[src/rtl/readout_tx.sv]
// SPI-side transmitter for the readout instruction: streams the sample memory
// out on miso MSB-first, clocked by an oversampled mode-0 SPI master.
module readout_tx #(
  parameter int WORD_W    = 8,
  parameter int NUM_WORDS = 64,
  parameter int ADDR_W    = $clog2(NUM_WORDS)
) (
  input  logic              clk,
  input  logic              rstn,
  input  logic              sclk,
  input  logic              csb,
  input  logic              inst_readout,
  output logic [ADDR_W-1:0] rd_addr,
  output logic              rd_en,
  input  logic [WORD_W-1:0] rd_data,
  output logic              miso,
  output logic              miso_oe,
  output logic              readout_busy,
  output logic              readout_done
);

  localparam int BCNT_W = $clog2(WORD_W + 1);

  localparam logic [2:0] ST_IDLE   = 3'd0;
  localparam logic [2:0] ST_FETCH0 = 3'd1;
  localparam logic [2:0] ST_FETCH1 = 3'd2;
  localparam logic [2:0] ST_READY  = 3'd3;
  localparam logic [2:0] ST_SHIFT  = 3'd4;
  localparam logic [2:0] ST_DONE   = 3'd5;

  logic [2:0]        sclk_q_r, csb_q_r, inst_q_r;
  logic              arm_s, shift_ev_s, frame_end_s;

  logic [2:0]        state_r, state_s;
  logic [WORD_W-1:0] shreg_r, shreg_s;
  logic [WORD_W-1:0] cur_word_r, cur_word_s;
  logic [WORD_W-1:0] nxt_buf_r, nxt_buf_s;
  logic              nxt_valid_r, nxt_valid_s;
  logic [BCNT_W-1:0] bit_cnt_r, bit_cnt_s;
  logic [ADDR_W-1:0] wcnt_r, wcnt_s;
  logic [ADDR_W-1:0] rd_addr_r, rd_addr_s;
  logic              rd_en_r, rd_en_s;
  logic              rd_vld_r;
  logic              busy_r, busy_s;
  logic              done_r, done_s;
  logic              miso_r, miso_s;
  logic              miso_oe_r;

  // Two synchroniser stages plus one history flop per asynchronous input.
  always_ff @(posedge clk or negedge rstn) begin
    if (!rstn) begin
      sclk_q_r <= 3'b000;
      csb_q_r  <= 3'b111;
      inst_q_r <= 3'b000;
    end else begin
      sclk_q_r <= {sclk_q_r[1:0], sclk};
      csb_q_r  <= {csb_q_r[1:0], csb};
      inst_q_r <= {inst_q_r[1:0], inst_readout};
    end
  end

  assign arm_s       = inst_q_r[1] & ~inst_q_r[2];
  assign shift_ev_s  = ~sclk_q_r[1] & sclk_q_r[2] & ~csb_q_r[1];
  assign frame_end_s = csb_q_r[1] & ~csb_q_r[2];

  // Next-state logic for the FSM, shift datapath and memory read port.
  always_comb begin
    state_s     = state_r;
    shreg_s     = shreg_r;
    cur_word_s  = cur_word_r;
    nxt_buf_s   = nxt_buf_r;
    nxt_valid_s = nxt_valid_r;
    bit_cnt_s   = bit_cnt_r;
    wcnt_s      = wcnt_r;
    rd_addr_s   = rd_addr_r;
    rd_en_s     = 1'b0;
    busy_s      = busy_r;
    done_s      = done_r;

    // Any read returning outside FETCH0 is a prefetch into the holding buffer.
    if (rd_vld_r && (state_r != ST_FETCH0)) begin
      nxt_buf_s   = rd_data;
      nxt_valid_s = 1'b1;
    end else begin
      nxt_buf_s   = nxt_buf_r;
    end

    case (state_r)
      ST_IDLE, ST_DONE: begin
        if (arm_s) begin
          wcnt_s      = '0;
          rd_addr_s   = '0;
          rd_en_s     = 1'b1;
          done_s      = 1'b0;
          busy_s      = 1'b1;
          nxt_valid_s = 1'b0;
          bit_cnt_s   = '0;
          state_s     = ST_FETCH0;
        end else begin
          state_s = state_r;
        end
      end
      ST_FETCH0: begin
        if (rd_vld_r) begin
          shreg_s    = rd_data;
          cur_word_s = rd_data;
          state_s    = ST_READY;
          if (NUM_WORDS > 1) begin
            rd_addr_s = ADDR_W'(1);
            rd_en_s   = 1'b1;
          end else begin
            rd_en_s   = 1'b0;
          end
        end else begin
          state_s = ST_FETCH0;
        end
      end
      ST_FETCH1: begin
        if (nxt_valid_r) begin
          shreg_s     = nxt_buf_r;
          cur_word_s  = nxt_buf_r;
          nxt_valid_s = 1'b0;
          state_s     = ST_READY;
          if (int'(wcnt_r) + 1 < NUM_WORDS) begin
            rd_addr_s = wcnt_r + ADDR_W'(1);
            rd_en_s   = 1'b1;
          end else begin
            rd_en_s   = 1'b0;
          end
        end else begin
          state_s = ST_FETCH1;
        end
      end
      ST_READY, ST_SHIFT: begin
        if (shift_ev_s) begin
          shreg_s = {shreg_r[WORD_W-2:0], 1'b0};
          if (bit_cnt_r == BCNT_W'(WORD_W - 1)) begin
            bit_cnt_s = '0;
            if (wcnt_r == ADDR_W'(NUM_WORDS - 1)) begin
              busy_s  = 1'b0;
              done_s  = 1'b1;
              state_s = ST_DONE;
            end else if (nxt_valid_r) begin
              shreg_s     = nxt_buf_r;
              cur_word_s  = nxt_buf_r;
              nxt_valid_s = 1'b0;
              wcnt_s      = wcnt_r + ADDR_W'(1);
              state_s     = ST_SHIFT;
              if (int'(wcnt_r) + 2 < NUM_WORDS) begin
                rd_addr_s = wcnt_r + ADDR_W'(2);
                rd_en_s   = 1'b1;
              end else begin
                rd_en_s   = 1'b0;
              end
            end else begin
              wcnt_s  = wcnt_r + ADDR_W'(1);
              state_s = ST_FETCH1;
            end
          end else begin
            bit_cnt_s = bit_cnt_r + BCNT_W'(1);
            state_s   = ST_SHIFT;
          end
        end else if (frame_end_s && (bit_cnt_r != '0)) begin
          // Partial word is abandoned and resent whole in the next frame.
          shreg_s   = cur_word_r;
          bit_cnt_s = '0;
          state_s   = ST_READY;
        end else begin
          state_s = state_r;
        end
      end
      default: begin
        state_s = ST_IDLE;
      end
    endcase

    if ((state_s == ST_READY) || (state_s == ST_SHIFT)) begin
      miso_s = shreg_s[WORD_W-1];
    end else begin
      miso_s = 1'b0;
    end
  end

  // State and output registers.
  always_ff @(posedge clk or negedge rstn) begin
    if (!rstn) begin
      state_r     <= ST_IDLE;
      shreg_r     <= '0;
      cur_word_r  <= '0;
      nxt_buf_r   <= '0;
      nxt_valid_r <= 1'b0;
      bit_cnt_r   <= '0;
      wcnt_r      <= '0;
      rd_addr_r   <= '0;
      rd_en_r     <= 1'b0;
      rd_vld_r    <= 1'b0;
      busy_r      <= 1'b0;
      done_r      <= 1'b0;
      miso_r      <= 1'b0;
      miso_oe_r   <= 1'b0;
    end else begin
      state_r     <= state_s;
      shreg_r     <= shreg_s;
      cur_word_r  <= cur_word_s;
      nxt_buf_r   <= nxt_buf_s;
      nxt_valid_r <= nxt_valid_s;
      bit_cnt_r   <= bit_cnt_s;
      wcnt_r      <= wcnt_s;
      rd_addr_r   <= rd_addr_s;
      rd_en_r     <= rd_en_s;
      rd_vld_r    <= rd_en_r;
      busy_r      <= busy_s;
      done_r      <= done_s;
      miso_r      <= miso_s;
      miso_oe_r   <= ~csb_q_r[1];
    end
  end

  assign rd_addr      = rd_addr_r;
  assign rd_en        = rd_en_r;
  assign miso         = miso_r;
  assign miso_oe      = miso_oe_r;
  assign readout_busy = busy_r;
  assign readout_done = done_r;

endmodule

[config.mk]
export PLATFORM = ihp-sg13g2
export DESIGN_NAME = readout_tx
export DESIGN_NICKNAME = d
export VERILOG_FILES = /design/src/rtl/readout_tx.sv
export SDC_FILE = /design/constraint.sdc
export NUM_CORES = 1
export LEC_CHECK = 0
export BUFFER_PORTS_ARGS = -buffer_cell sg13g2_buf_2
export CELL_PAD_IN_SITES_DETAIL_PLACEMENT = 1
export CELL_PAD_IN_SITES_GLOBAL_PLACEMENT = 2
export CORE_UTILIZATION = 38
export CTS_BUF_LIST = sg13g2_buf_2
export CTS_CLUSTER_DIAMETER = 100
export DETAILED_ROUTE_END_ITERATION = 8
export GPL_TIMING_DRIVEN = 0
export HOLD_SLACK_MARGIN = 0.1
export PLACE_DENSITY = 0.82
export SYNTH_ARGS = -nofsm -noshare
export SYNTH_HDL_FRONTEND = slang
export SYNTH_SLANG_ARGS = --single-unit
export TNS_END_PERCENT = 100
[constraint.sdc]
create_clock -name clk -period 1.16 [get_ports clk]
set_input_delay 0.058 -clock clk [delete_from_list [all_inputs] [get_ports clk]]
set_output_delay 0.058 -clock clk [all_outputs]
set_load 0.01 [all_outputs]
# == Word level (Yosys, flattened, before mapping) ==
# Cells that the tools add are included.
# totals
output_inout_bits,11
in_bits,13
mem_bits_rw,0
regBits,59
rom_bits,0
latchBits,0
memories,0
wordCells,140
# op_classes
n_bitwise,8
n_reduce_logical,16
shift,0
muxes,70
div,0
n_lt_le_gt_ge,2
mul,0
n_eq_ne,21
addsub,5
# ops
cell,count
$mux W8,12
$mux W6,12
$pmux W8 S3,2
$mux W1,25
$pmux W6 S4,1
$ne A2 B2 Y1 const B,10
$mux W3,6
$mux W4,4
$reduce_and A5 Y1,3
$lt A7 B7 Y1 const B,2
$pmux W3 S4,1
$pmux W6 S2,1
$reduce_and A10 Y1,1
$eq A3 B2 Y1 const B,3
$eq A3 B3 Y1 const B,3
$pmux W4 S2,1
$reduce_bool A4 Y1,2
$add A6 B1 Y7 const B,1
$add A6 B2 Y7 const B,1
$add A6 B1 Y6 const B,1
$add A6 B2 Y6 const B,1
$eq A6 B6 Y1 const B,1
$add A4 B1 Y4 const B,1
$and A1 B1 Y1,4
17 further kinds,23

# == Longest topological paths before layout ==
# Gate-level depths: netlist of the first run.
# logic_depth
depth_word,9
mapped_depth,9
mapped_depth_nobuf,6

# == Least setup slack after synthesis of the first run ==
# No wires, ideal clock.
# synth_path
path_kind,flip-flop to flip-flop
startpoint,register state_r[2]
endpoint,register shreg_r[1]
path_slack_ps,-117
stages_incl_launch_ff,8
setup_ps,129
t_arrival_ps,1148
n_path_buf,1
t_required_ps,1031
path_cell_list,dfrbpq_1 -> buf_8 -> nand3b_1 -> o21ai_1 -> nand4_1 -> a21oi_2 -> a22oi_1 -> a22oi_1
# synth_between
elab_chain_cells,4
# synth_rtl
item,line,text
from (decl),34,"logic [2:0] state_r, state_s;"
from (signal assigned),202,state_r <= state_s;
$eq A3 B2 Y1 / $eq A3 B3 Y1 (equally long branches),88,case (state_r)
$reduce_or A2 Y1,88,
$ne A3 B3 Y1 (no source line) / $reduce_bool A3 Y1 (equally long branches),--,
$reduce_and A4 Y1 (no source line),--,
to (signal assigned),203,shreg_r <= shreg_s;
to (decl),35,"logic [WORD_W-1:0] shreg_r, shreg_s;"
# Parallel ways exist; a longest one is shown, timed or not.
# A chain may end at the register's enable or synchronous reset.

# == Worst setup path after layout of the first run ==
# layout_path
startpoint,register state_r[1]
endpoint,"register miso_r, in the netlist miso"
# layout_rtl
item,line,text
$eq A3 B2 Y1 / $eq A3 B3 Y1 (equally long branches),88,
$reduce_or A2 Y1,88,
$pmux W8 S3 (*),88,
named net shreg_s[7],35,
$mux W1 (*),177,if ((state_s == ST_READY) || (state_s == ST_SHIFT)) begin
named net miso_s,46,"logic miso_r, miso_s;"
to (signal assigned),214,miso_r <= miso_s;
to (decl),46,
# The timed path passes the listed nets; every way through them passes the cells marked *.

==> results of run 1 <==
[registers in the layout (all words and copies together) (netlist names)]
signal        count
readout_done      1
nxt_buf_r         8
shreg_r           8
rd_vld_r          1
miso              1
sclk_q_r          3
bit_cnt_r         4
rd_en             1
state_r           3
readout_busy      1
rd_addr           6
wcnt_r            6
nxt_valid_r       1
inst_q_r          3
cur_word_r        8
csb_q_r           3
miso_oe           1
[cells in the final DEF, fill, tap and decap left out, drive strengths merged]
cell         synthesis  final
a221oi               8      8
or3                  1      1
dfrbpq              59     59
and4                 1      1
nor2                19     19
nand3b               2      2
mux2                22     22
nand2b               8      8
nor2b                5      5
o21ai               38     38
dlygate4sd3          0     12
nand3                5      5
xnor2                2      2
nor3                 9      9
nand4                4      4
a22oi               23     23
nand2               28     28
a21oi               21     21
buf                 17    141
nor4                 1      1
inv                 20     25
or2                  4      4
a21o                 8      8
and2                 9      9
[report_power, final]
part	switching [W]	internal [W]	total (W)
clock	0.000507	0.000297	0.000804
sequential	0.000251	0.00361	0.00386
combinational	0.00144	0.00156	0.00299
[routing by layer]
metal   track usage, %  up-vias  routed length [um]
Metal4          0.0767        0                 733
Metal5               0        -                   0
Metal2            19.7     1356                7020
Metal1               -     1442                   -
Metal3            11.5      103                5390
[logic make-up (layout without fill, tap and decap cells)]
family | Yosys count | in the layout | synth area share, %
and+or+nand+nor | 96 | 96 | 15.1
xor gates and xnor gates | 2 | 2 | 0.534
AOI/OAI and AO/OA | 98 | 98 | 18.6
muxes | 22 | 22 | 7.35
buffers and inverters | 37 | 178 | 5.24
DFF | 59 | 59 | 53.2
[through the flow]
| stage | hold slack [ps] | total power (W) |
|---|---|---|
| 2_1_floorplan | 90.2 | 0.00540 |
| 3_3_place_gp | 149 | 0.00594 |
| 3_5_place_dp | 150 | 0.00607 |
| 4_1_cts | 186 | 0.00739 |
| 5_1_grt | 157 | 0.00810 |
| 6_report | 200 | 0.00766 |
[critical path, delay by kind of cell, from the launching register on]
kind / cells / cell delay [ps]
flip-flops: 1 / 210
AO/OA/AOI/OAI: 3 / 350
AND/OR/NAND/NOR: 3 / 460
buffers and inverters: 2 / 210
[final cells by class]
cell class | count | share of cell area (%)
clock inverters | 5 | 0.380
multi-input cells | 218 | 33.1
clock buffers | 17 | 2.15
flip-flops and latches | 59 | 40.6
inverters | 20 | 1.59
plain buffers | 12 | 3.01
repair buffers | 124 | 19.2
[synth_stat cells (2+ instances only)]
cell	count
dfrbpq_1	59
o21ai_1	38
nand2_1	28
a22oi_1	23
mux2_1	22
a21oi_1	20
inv_1	20
nor2_1	19
buf_1	12
and2_1	9
nor3_1	9
a21o_1	8
a221oi_1	8
nand2b_1	7
nand3_1	5
nand4_1	4
nor2b_1	4
or2_1	4
buf_8	3
buf_2	2
nand3b_1	2
xnor2_1	2
[final timing paths]
check / startpoint / cells past startpoint / end / slack (ps)
min in group asynchronous: rstn / 3 / wcnt_r[4]$_DFFE_PN0P_ / 240
setup reg to reg: state_r[1]$_DFF_PN0_ / 8 / miso$_DFF_PN0_ / -190
setup / recovery: state_r[1]$_DFF_PN0_ / 8 / miso$_DFF_PN0_ / -190
max in group asynchronous: rstn / 5 / inst_q_r[1]$_DFF_PN0_ / 360
hold / removal: csb_q_r[0]$_DFF_PN1_ / 0 / csb_q_r[1]$_DFF_PN1_ / 200
hold reg to reg: csb_q_r[0]$_DFF_PN1_ / 0 / csb_q_r[1]$_DFF_PN1_ / 200
[what timing repair did]
| item | 4_1_cts | 5_1_grt |
|---|---|---|
| endpoints found under the hold margin | 28 | 0 |
| setup buffers | 44 | 29 |
| endpoints found under the setup margin | 48 | 47 |
| pin swaps | 25 | 28 |
| hold buffers | 12 | 0 |
| resized for setup | 59 | 42 |
==> reports/summary.txt, run 1 <==
Status -> finished, violations left
Violated checks -> fanout limit, setup timing
Synth Flop Type -> dfrbpq_1
Critical Path RT -> 1350 ps
Inst Count DP -> 359
Final WL -> 13100 um
Synth top area share -> 53.2%
Area grow syn2layout -> 32.0%
I/O Buffers -> 23
CP Launch Type -> register
Max IR drop VDD -> 25.3 mV
Sum Neg Setup Slack -> -4080 ps
CP max FO -> 3
PD cells -> 1070 nW/um^2
Seq. cell area -> 2910 um^2
Clk Latency, worst-skew pair -> 330 ps
Vias in the first global route -> 3027
Num ports -> 24
Initial Utilization -> 38.9%
Die width -> 155 um
Mapped cell area -> 5430 um^2
Clk sinks -> 59
Synth cell types -> 28
Final setup fails -> 31
Hold crit path type -> register to register
Final Util -> 51.4%
Pins over their fanout limit -> 1
CTS Buffer Depth -> 2
Post-Layout Cell Count -> 455
Synthesized area per cell -> 17.3 um^2
Area occupied by multi-input gates -> 2370 um^2
Max-Cap Viols -> 0
DR WL/cell -> 28.9 um
GRT Total Usage -> 7.58%
Dpl cell area -> 5820 um^2
Crit Path Category -> register to register
Final Cell Area -> 7170 um^2
Avg Vias per Cell -> 6.38
Tapcells -> 0
Cell Chain, Critical Path -> buf_8 -> nand3b_1 -> o21ai_1 -> buf_1 -> and4_2 -> o21ai_1 -> o21ai_1 -> and2_1
Core Region -> 13900 um^2
Synth Register Bits -> 59
GRT overflow -> 0
H-tree depth -> 4
CP max-delay cell -> dfrbpq_2
Clock transition at path regs -> 60 ps
Num CTS Buffers -> 17
Die area -> 23900 um^2
Final RePlAce weighted congestion -> 0.456
Root buffer cell -> buf_2
Worst path max stage delay -> 210 ps
Number of inserted diodes -> 0
CTS tree -> built
Slew HR -> 90.0%
Drt pass-1 iters -> 4
Fraction of layout cells with a size suffix above 1 -> 27.0%
Unrepaired setup endpoints after global routing -> yes
Antenna-violating nets left -> 0
Max Clk Rate -> 0.738 GHz
Detailed Place HPWL -> 8120 um
Final nets -> 465
Tcrit/Tclk final -> 117%
Setup WS pre-CTS -> -709 ps
Yosys top cell by area -> dfrbpq_1
First-pass GRT wire length -> 20200 um
Initial DRC Count -> 197
Drc violations -> 0
Post-Syn Nets -> 327
Seq/Total Area, Yosys -> 53.2%
YS warnings -> 1
Post-route setup slack -> -194 ps
Initial antenna violation count -> 0
Synth area leaders -> dfrbpq_1, mux2_1, o21ai_1, a22oi_1, nand2_1
Die H -> 155 um
Crit-path most repeated cell -> o21ai_1
Final hold violations -> 0
Fin. max-slew vios -> 0
Layout fillers -> 927
Crit path DAT -> 1550 ps
Vias -> 2901
Final Critical Period -> 1350 ps
Cell count after synthesis -> 314
Worst-margin pin slew -> 252 ps
Lkg Pwr -> 432 nW
Element type at the critical path end -> register
Largest net degree at the start of global routing -> 17
Skew final -> 26.4 ps
Row count -> 31
No activity file was read; power rests on OpenSTA's default activity.
==> inputs of run 2 (changes only) <==
--- a/config.mk
+++ b/config.mk
@@ -8,13 +8,14 @@
 export BUFFER_PORTS_ARGS = -buffer_cell sg13g2_buf_2
 export CELL_PAD_IN_SITES_DETAIL_PLACEMENT = 1
 export CELL_PAD_IN_SITES_GLOBAL_PLACEMENT = 2
-export CORE_UTILIZATION = 38
+export CORE_UTILIZATION = 42
 export CTS_BUF_LIST = sg13g2_buf_2
 export CTS_CLUSTER_DIAMETER = 100
+export CTS_CLUSTER_SIZE = 4
 export DETAILED_ROUTE_END_ITERATION = 8
 export GPL_TIMING_DRIVEN = 0
 export HOLD_SLACK_MARGIN = 0.1
-export PLACE_DENSITY = 0.82
+export PLACE_DENSITY = 0.85
 export SYNTH_ARGS = -nofsm -noshare
 export SYNTH_HDL_FRONTEND = slang
 export SYNTH_SLANG_ARGS = --single-unit
==> constraint.sdc (replaced) <==
create_clock -name clk -period 1.4 [get_ports clk]
set_input_delay 0.07 -clock clk [delete_from_list [all_inputs] [get_ports clk]]
set_output_delay 0.07 -clock clk [all_outputs]
set_load 0.01 [all_outputs]
==> run 2 against run 1 <==
Effect of this change: the flow still finishes with violations (fanout limit, setup timing); setup slack improved by 140 ps; fmax fell by 7.1%; clock skew fell by 16 ps; via count fell by 1.9%; sequential power fell by 17%; largest cell class unchanged; routed wire length fell by 5.7%; largest power group unchanged; combinational power fell by 23%; non-clock buffer count fell by 24; hold slack got worse by 32 ps; critical path depth rose by 2; first-iteration DRC count fell by 18%.
==> reports/summary.txt, run 2 (synthesis results as in run 1) <==
Status -> finished, violations left
Violated checks -> fanout limit, setup timing
Hold slack -> 168 ps (-32.2 ps)
Final WL -> 12400 um (-5.7%)
GRT overflow -> 0 (unchanged)
Dpl cell area -> 5790 um^2 (-0.50%)
Final nets -> 441 (-5.2%)
Number of inserted diodes -> 0 (unchanged)
Max IR drop VDD -> 15.5 mV (-39%)
Max Clk Rate -> 0.686 GHz (-7.1%)
Vias -> 2847 (-1.9%)
Final RePlAce weighted congestion -> 0.454 (-0.55%)
Lkg Pwr -> 356 nW (-18%)
Root buffer cell -> buf_2
First-pass GRT wire length -> 18800 um (-7.1%)
CP max FO -> 4 (+1)
Pins over their fanout limit -> 1 (unchanged)
Hold crit path type -> input pin to async pin
Commonest non-fill, non-tap cell in the layout -> dfrbpq_1
Most frequent cells in the layout -> dfrbpq_1, buf_1, buf_2
I/O Buffers -> 23 (unchanged)
Fraction of layout cells with a size suffix above 1 -> 22.3% (-4.8 points)
Clk Latency, worst-skew pair -> 310 ps (-20 ps)
Largest net degree at the start of global routing -> 17 (unchanged)
Tcrit/Tclk final -> 104% (-13 points)
Crit path DAT -> 1650 ps (+100 ps)
CTS tree -> built
Worst-margin pin slew -> 234 ps (-18.2 ps)
Sum Neg Setup Slack -> -304 ps (+3780 ps)
Max-Cap Viols -> 0 (unchanged)
Die width -> 149 um (-3.8%)
DR WL/cell -> 28.7 um (-0.46%)
Initial DRC Count -> 161 (-18%)
Vias in the first global route -> 2878 (-4.9%)
Num CTS Buffers -> 17 (unchanged)
Initial antenna violation count -> 0 (unchanged)
Clk sinks -> 59 (unchanged)
Antenna-violating nets left -> 0 (unchanged)
Biggest regs -> cur_word_r x8, nxt_buf_r x8, shreg_r x8
GRT Total Usage -> 7.58% (about the same)
Slew HR -> 90.7% (+0.72 points)
Num ports -> 24 (unchanged)
Post-route setup slack -> -58.6 ps (+136 ps)
Crit Path Category -> register to register
Drc violations -> 0 (unchanged)
Avg Vias per Cell -> 6.61 (+3.6%)
Critical Path RT -> 1590 ps (+240 ps)
Final hold violations -> 0 (unchanged)
CTS Buffer Depth -> 2 (unchanged)
Final setup fails -> 8 (-74%)
Detailed Place HPWL -> 8200 um (+1.1%)
Initial Utilization -> 43.7% (+4.8 points)
Setup WS pre-CTS -> -582 ps (+127 ps)
Unrepaired setup endpoints after global routing -> yes
H-tree depth -> 4 (unchanged)
Die area -> 22100 um^2 (-7.4%)
Element type at the critical path end -> register
Clock transition at path regs -> 60 ps (about the same)
Area grow syn2layout -> 24.1%
Fin. max-slew vios -> 0 (unchanged)
Drt pass-1 iters -> 4 (unchanged)
PD cells -> 911 nW/um^2 (-15%)
Row count -> 29 (-6.5%)
Final Cell Area -> 6740 um^2 (-5.9%)
Tapcells -> 0 (unchanged)
Die H -> 149 um (-3.8%)
Core Region -> 12400 um^2 (-11%)
Skew final -> 10.7 ps (-15.6 ps)
Final Critical Period -> 1460 ps (+104 ps)
CP Launch Type -> register
-- run 2: worst max-delay path: stages, from the launching register on --
cell and delay (ps):
dfrbpq_2 210, buf_1 70, nand2b_2 130, o21ai_1 200, nand4_1 170, buf_2 120
a21oi_2 120, buf_8 110, a22oi_1 70, buf_1 100, nand2_1 30
-- run 2: path summary, 6_finish.rpt --
kind	startpoint	end	slack, ps	cells after the start
setup / recovery	state_r[1]$_DFF_PN0_	cur_word_r[5]$_DFFE_PN0P_	-60	10
hold reg to reg	inst_q_r[0]$_DFF_PN0_	inst_q_r[1]$_DFF_PN0_	200	0
setup reg to reg	state_r[1]$_DFF_PN0_	cur_word_r[5]$_DFFE_PN0P_	-60	10
min in group clk	inst_q_r[0]$_DFF_PN0_	inst_q_r[1]$_DFF_PN0_	200	0
max in group asynchronous	rstn	state_r[0]$_DFF_PN0_	640	4
hold / removal	rstn	shreg_r[5]$_DFFE_PN0P_	170	2
-- run 2: stage by stage --
step	total power [W]	util [%]	std cells
floorplan	0.00447	-	314
global placement	0.00492	45.4	337
detailed placement	0.00503	46.7	358
CTS	0.00588	51.7	409
global route	0.00649	54.3	431
finish	0.00614	54.3	431
-- run 2: report_power, final --
| group | total [W] | internal [W] | switching, W |
|---|---|---|---|
| logic | 0.00230 | 0.00115 | 0.00114 |
| clock network | 0.000643 | 0.000246 | 0.000397 |
| registers | 0.00320 | 0.00299 | 0.000209 |
-- run 2: layer usage --
metal,up-vias,wire length (um),global-route usage [%]
Metal1,1389,-,-
Metal2,1354,6600,19.5
Metal3,100,5250,11.7
Metal4,4,510,0.0208
Metal5,-,24,0
-- run 2: area by class of cell --
class,count,area (um^2)
plain buffers,12,143
clock buffers,17,154
clock inverters,5,27.2
fillers,821,5670
inverters,20,111
multi-input cells,218,2320
flip-flops and latches,59,2900
repair buffers,100,1080
-- run 2: timing repair --
| action | in CTS | in global routing |
|---|---|---|
| pin swaps | 11 | 31 |
| resized for setup | 30 | 30 |
| setup buffers | 22 | 24 |
| endpoints found under the setup margin | 43 | 40 |
| hold buffers | 11 | 0 |
| hold endpoints to repair | 26 | 0 |
==> inputs of run 3 (changes only) <==
--- a/config.mk
+++ b/config.mk
@@ -15,7 +15,7 @@
 export DETAILED_ROUTE_END_ITERATION = 8
 export GPL_TIMING_DRIVEN = 0
 export HOLD_SLACK_MARGIN = 0.1
-export PLACE_DENSITY = 0.85
+export PLACE_DENSITY_LB_ADDON = 0.1
 export SYNTH_ARGS = -nofsm -noshare
 export SYNTH_HDL_FRONTEND = slang
 export SYNTH_SLANG_ARGS = --single-unit
==> run 3 against run 2 <==
Effect of this change: the flow finishes with violations (fanout limit); clock power increased by 0.8%; fmax is 5.6% higher; clock skew is 9.1 ps higher; critical path type unchanged; critical endpoint is now miso$_DFF_PN0_; routed wire length shrank 2.5%; largest cell class unchanged; cell count is 1.6% lower.
==> reports/summary.txt, run 3 (synthesis results as in run 1) <==
Status -> finished, violations left
Violated checks -> fanout limit
Drt pass-1 iters -> 4 (unchanged)
Sum Neg Setup Slack -> 0 ps (+304 ps)
Element type at the critical path end -> register
Fraction of layout cells with a size suffix above 1 -> 21.2% (-1.0 points)
GRT Total Usage -> 7.89% (+0.31 points)
Max Clk Rate -> 0.724 GHz (+5.6%)
Max IR drop VDD -> 8.44 mV (-46%)
Lkg Pwr -> 365 nW (+2.5%)
Final WL -> 12100 um (-2.5%)
Final nets -> 434 (-1.6%)
Num ports -> 24 (unchanged)
GRT overflow -> 0 (unchanged)
CP max FO -> 4 (unchanged)
Final hold violations -> 0 (unchanged)
Detailed Place HPWL -> 8320 um (+1.5%)
CTS tree -> built
CP Launch Type -> register
Wl on Metal2 -> 6040 um (-8.5%)
Initial DRC Count -> 145 (-9.9%)
Die width -> 149 um (unchanged)
I/O Buffers -> 23 (unchanged)
Vias in the first global route -> 2953 (+2.6%)
Routed wl Metal3 -> 5650 um (+7.5%)
Commonest non-fill, non-tap cell in the layout -> dfrbpq_1
Core Region -> 12400 um^2 (unchanged)
Vias -> 2685 (-5.7%)
Clk Latency, worst-skew pair -> 320 ps (about the same)
Final Util -> 53.6% (-0.69 points)
Die area -> 22100 um^2 (unchanged)
Hold crit path type -> register to register
Die H -> 149 um (unchanged)
Overall Power -> 0.00605 W (-1.6%)
Initial Utilization -> 43.7% (unchanged)
PD cells -> 908 nW/um^2 (-0.31%)
Clock transition at path regs -> 60 ps (about the same)
H-tree depth -> 4 (unchanged)
Worst-margin pin slew -> 267 ps (+33.4 ps)
Biggest regs -> cur_word_r x8, nxt_buf_r x8, shreg_r x8
Fin. max-slew vios -> 0 (unchanged)
Drc violations -> 0 (unchanged)
Layout fillers -> 810 (-1.3%)
CTS Buffer Depth -> 2 (unchanged)
Final setup fails -> 0 (-8)
Root buffer cell -> buf_2
Reg2reg setup slack -> 20 ps (+80 ps)
Worst setup path start -> wcnt_r[1]$_DFFE_PN0P_
Max-Cap Viols -> 0 (unchanged)
Crit Path Category -> register to register
Skew final -> 19.9 ps (+9.14 ps)
Clk sinks -> 59 (unchanged)
RR Startpoint -> wcnt_r[1]$_DFFE_PN0P_
Unrepaired setup endpoints after global routing -> yes
Antenna-violating nets left -> 0 (unchanged)
Final RePlAce weighted congestion -> 0.467 (+3.0%)
Tapcells -> 0 (unchanged)
Row count -> 29 (unchanged)
Area grow syn2layout -> 22.6%
Most frequent cells in the layout -> dfrbpq_1, buf_2, buf_1
Crit path DAT -> 1580 ps (-70 ps)
Pins over their fanout limit -> 1 (unchanged)
Final Critical Period -> 1380 ps (-76.9 ps)
Slew HR -> 89.3% (-1.3 points)
First-pass GRT wire length -> 19300 um (+2.9%)
DR WL Metal4 -> 392 um (-23%)
Hold path start -> csb_q_r[0]$_DFF_PN1_
Num CTS Buffers -> 17 (unchanged)
Number of inserted diodes -> 0 (unchanged)
Critical Path RT -> 1590 ps (about the same)
Largest net degree at the start of global routing -> 17 (unchanged)
Initial antenna violation count -> 0 (unchanged)
DR WL/cell -> 28.5 um (-0.90%)
Avg Vias per Cell -> 6.33 (-4.1%)
Tcrit/Tclk final -> 98.7% (-5.5 points)
-- run 3: changes by cell type in the layout (fill, tap and decap cells not counted), sizes merged --
cell,previous run,this run
dlygate4sd3,11,12
buf,118,110
-- run 3: critical path, cell delays in order, from the launching register on --
cell and delay [ps]:
dfrbpq_2 200, buf_8 70, and2_2 100, nand4_1 80, buf_2 110, buf_8 80, a221oi_1 180, buf_2 150
a221oi_1 90, o21ai_1 80, and2_1 120
-- run 3: per-stage QoR --
stage | instance area [um^2] | hold slack [ps] | cells | setup WS, ps
2_1_floorplan | 5430 | 102 | 314 | 123
3_3_place_gp | 5640 | 162 | 337 | -435
3_5_place_dp | 5800 | 162 | 359 | -565
4_1_cts | 6480 | 188 | 414 | 3.07
5_1_grt | 6660 | 160 | 424 | -84.0
6_report | 6660 | 198 | 424 | 18.3
-- run 3: area by class of cell --
class | instances | area (um^2) | area share (%)
Multi-Input combinational cell | 218 | 2310 | 34.7
Inverter | 20 | 111 | 1.66
Buffer | 12 | 143 | 2.15
Clock buffer | 17 | 154 | 2.32
Timing Repair Buffer | 93 | 1010 | 15.2
Clock inverter | 5 | 27.2 | 0.409
Sequential cell | 59 | 2900 | 43.6
-- run 3: what timing repair did --
action,4_1_cts,5_1_grt
endpoints found under the setup margin,43,40
pin swaps,12,21
setup buffers,25,14
resized for setup,33,19
cloned,0,0
hold buffers,12,0
hold endpoints to repair,28,0
-- run 3: power by group --
group          switching, W  internal (W)
Combinational       0.00111       0.00110
Sequential         0.000201       0.00299
Clock              0.000402      0.000246
-- run 3: routing by layer --
layer   track usage (%)  up-vias  share of wire [%]
Metal2             18.6     1249                 50
Metal5                0        -                  0
Metal4           0.0834        0                3.2
Metal3             13.4       58                 47
Metal1                -     1378                  -
-- run 3: path summary, 6_finish.rpt --
path / cells after the start / to
max reg2reg: 10 / miso$_DFF_PN0_
max in group asynchronous: 5 / cur_word_r[4]$_DFFE_PN0P_
min in group asynchronous: 3 / nxt_buf_r[3]$_DFFE_PN0P_
min: 0 / csb_q_r[1]$_DFF_PN1_
min reg2reg: 0 / csb_q_r[1]$_DFF_PN1_
max: 10 / miso$_DFF_PN0_
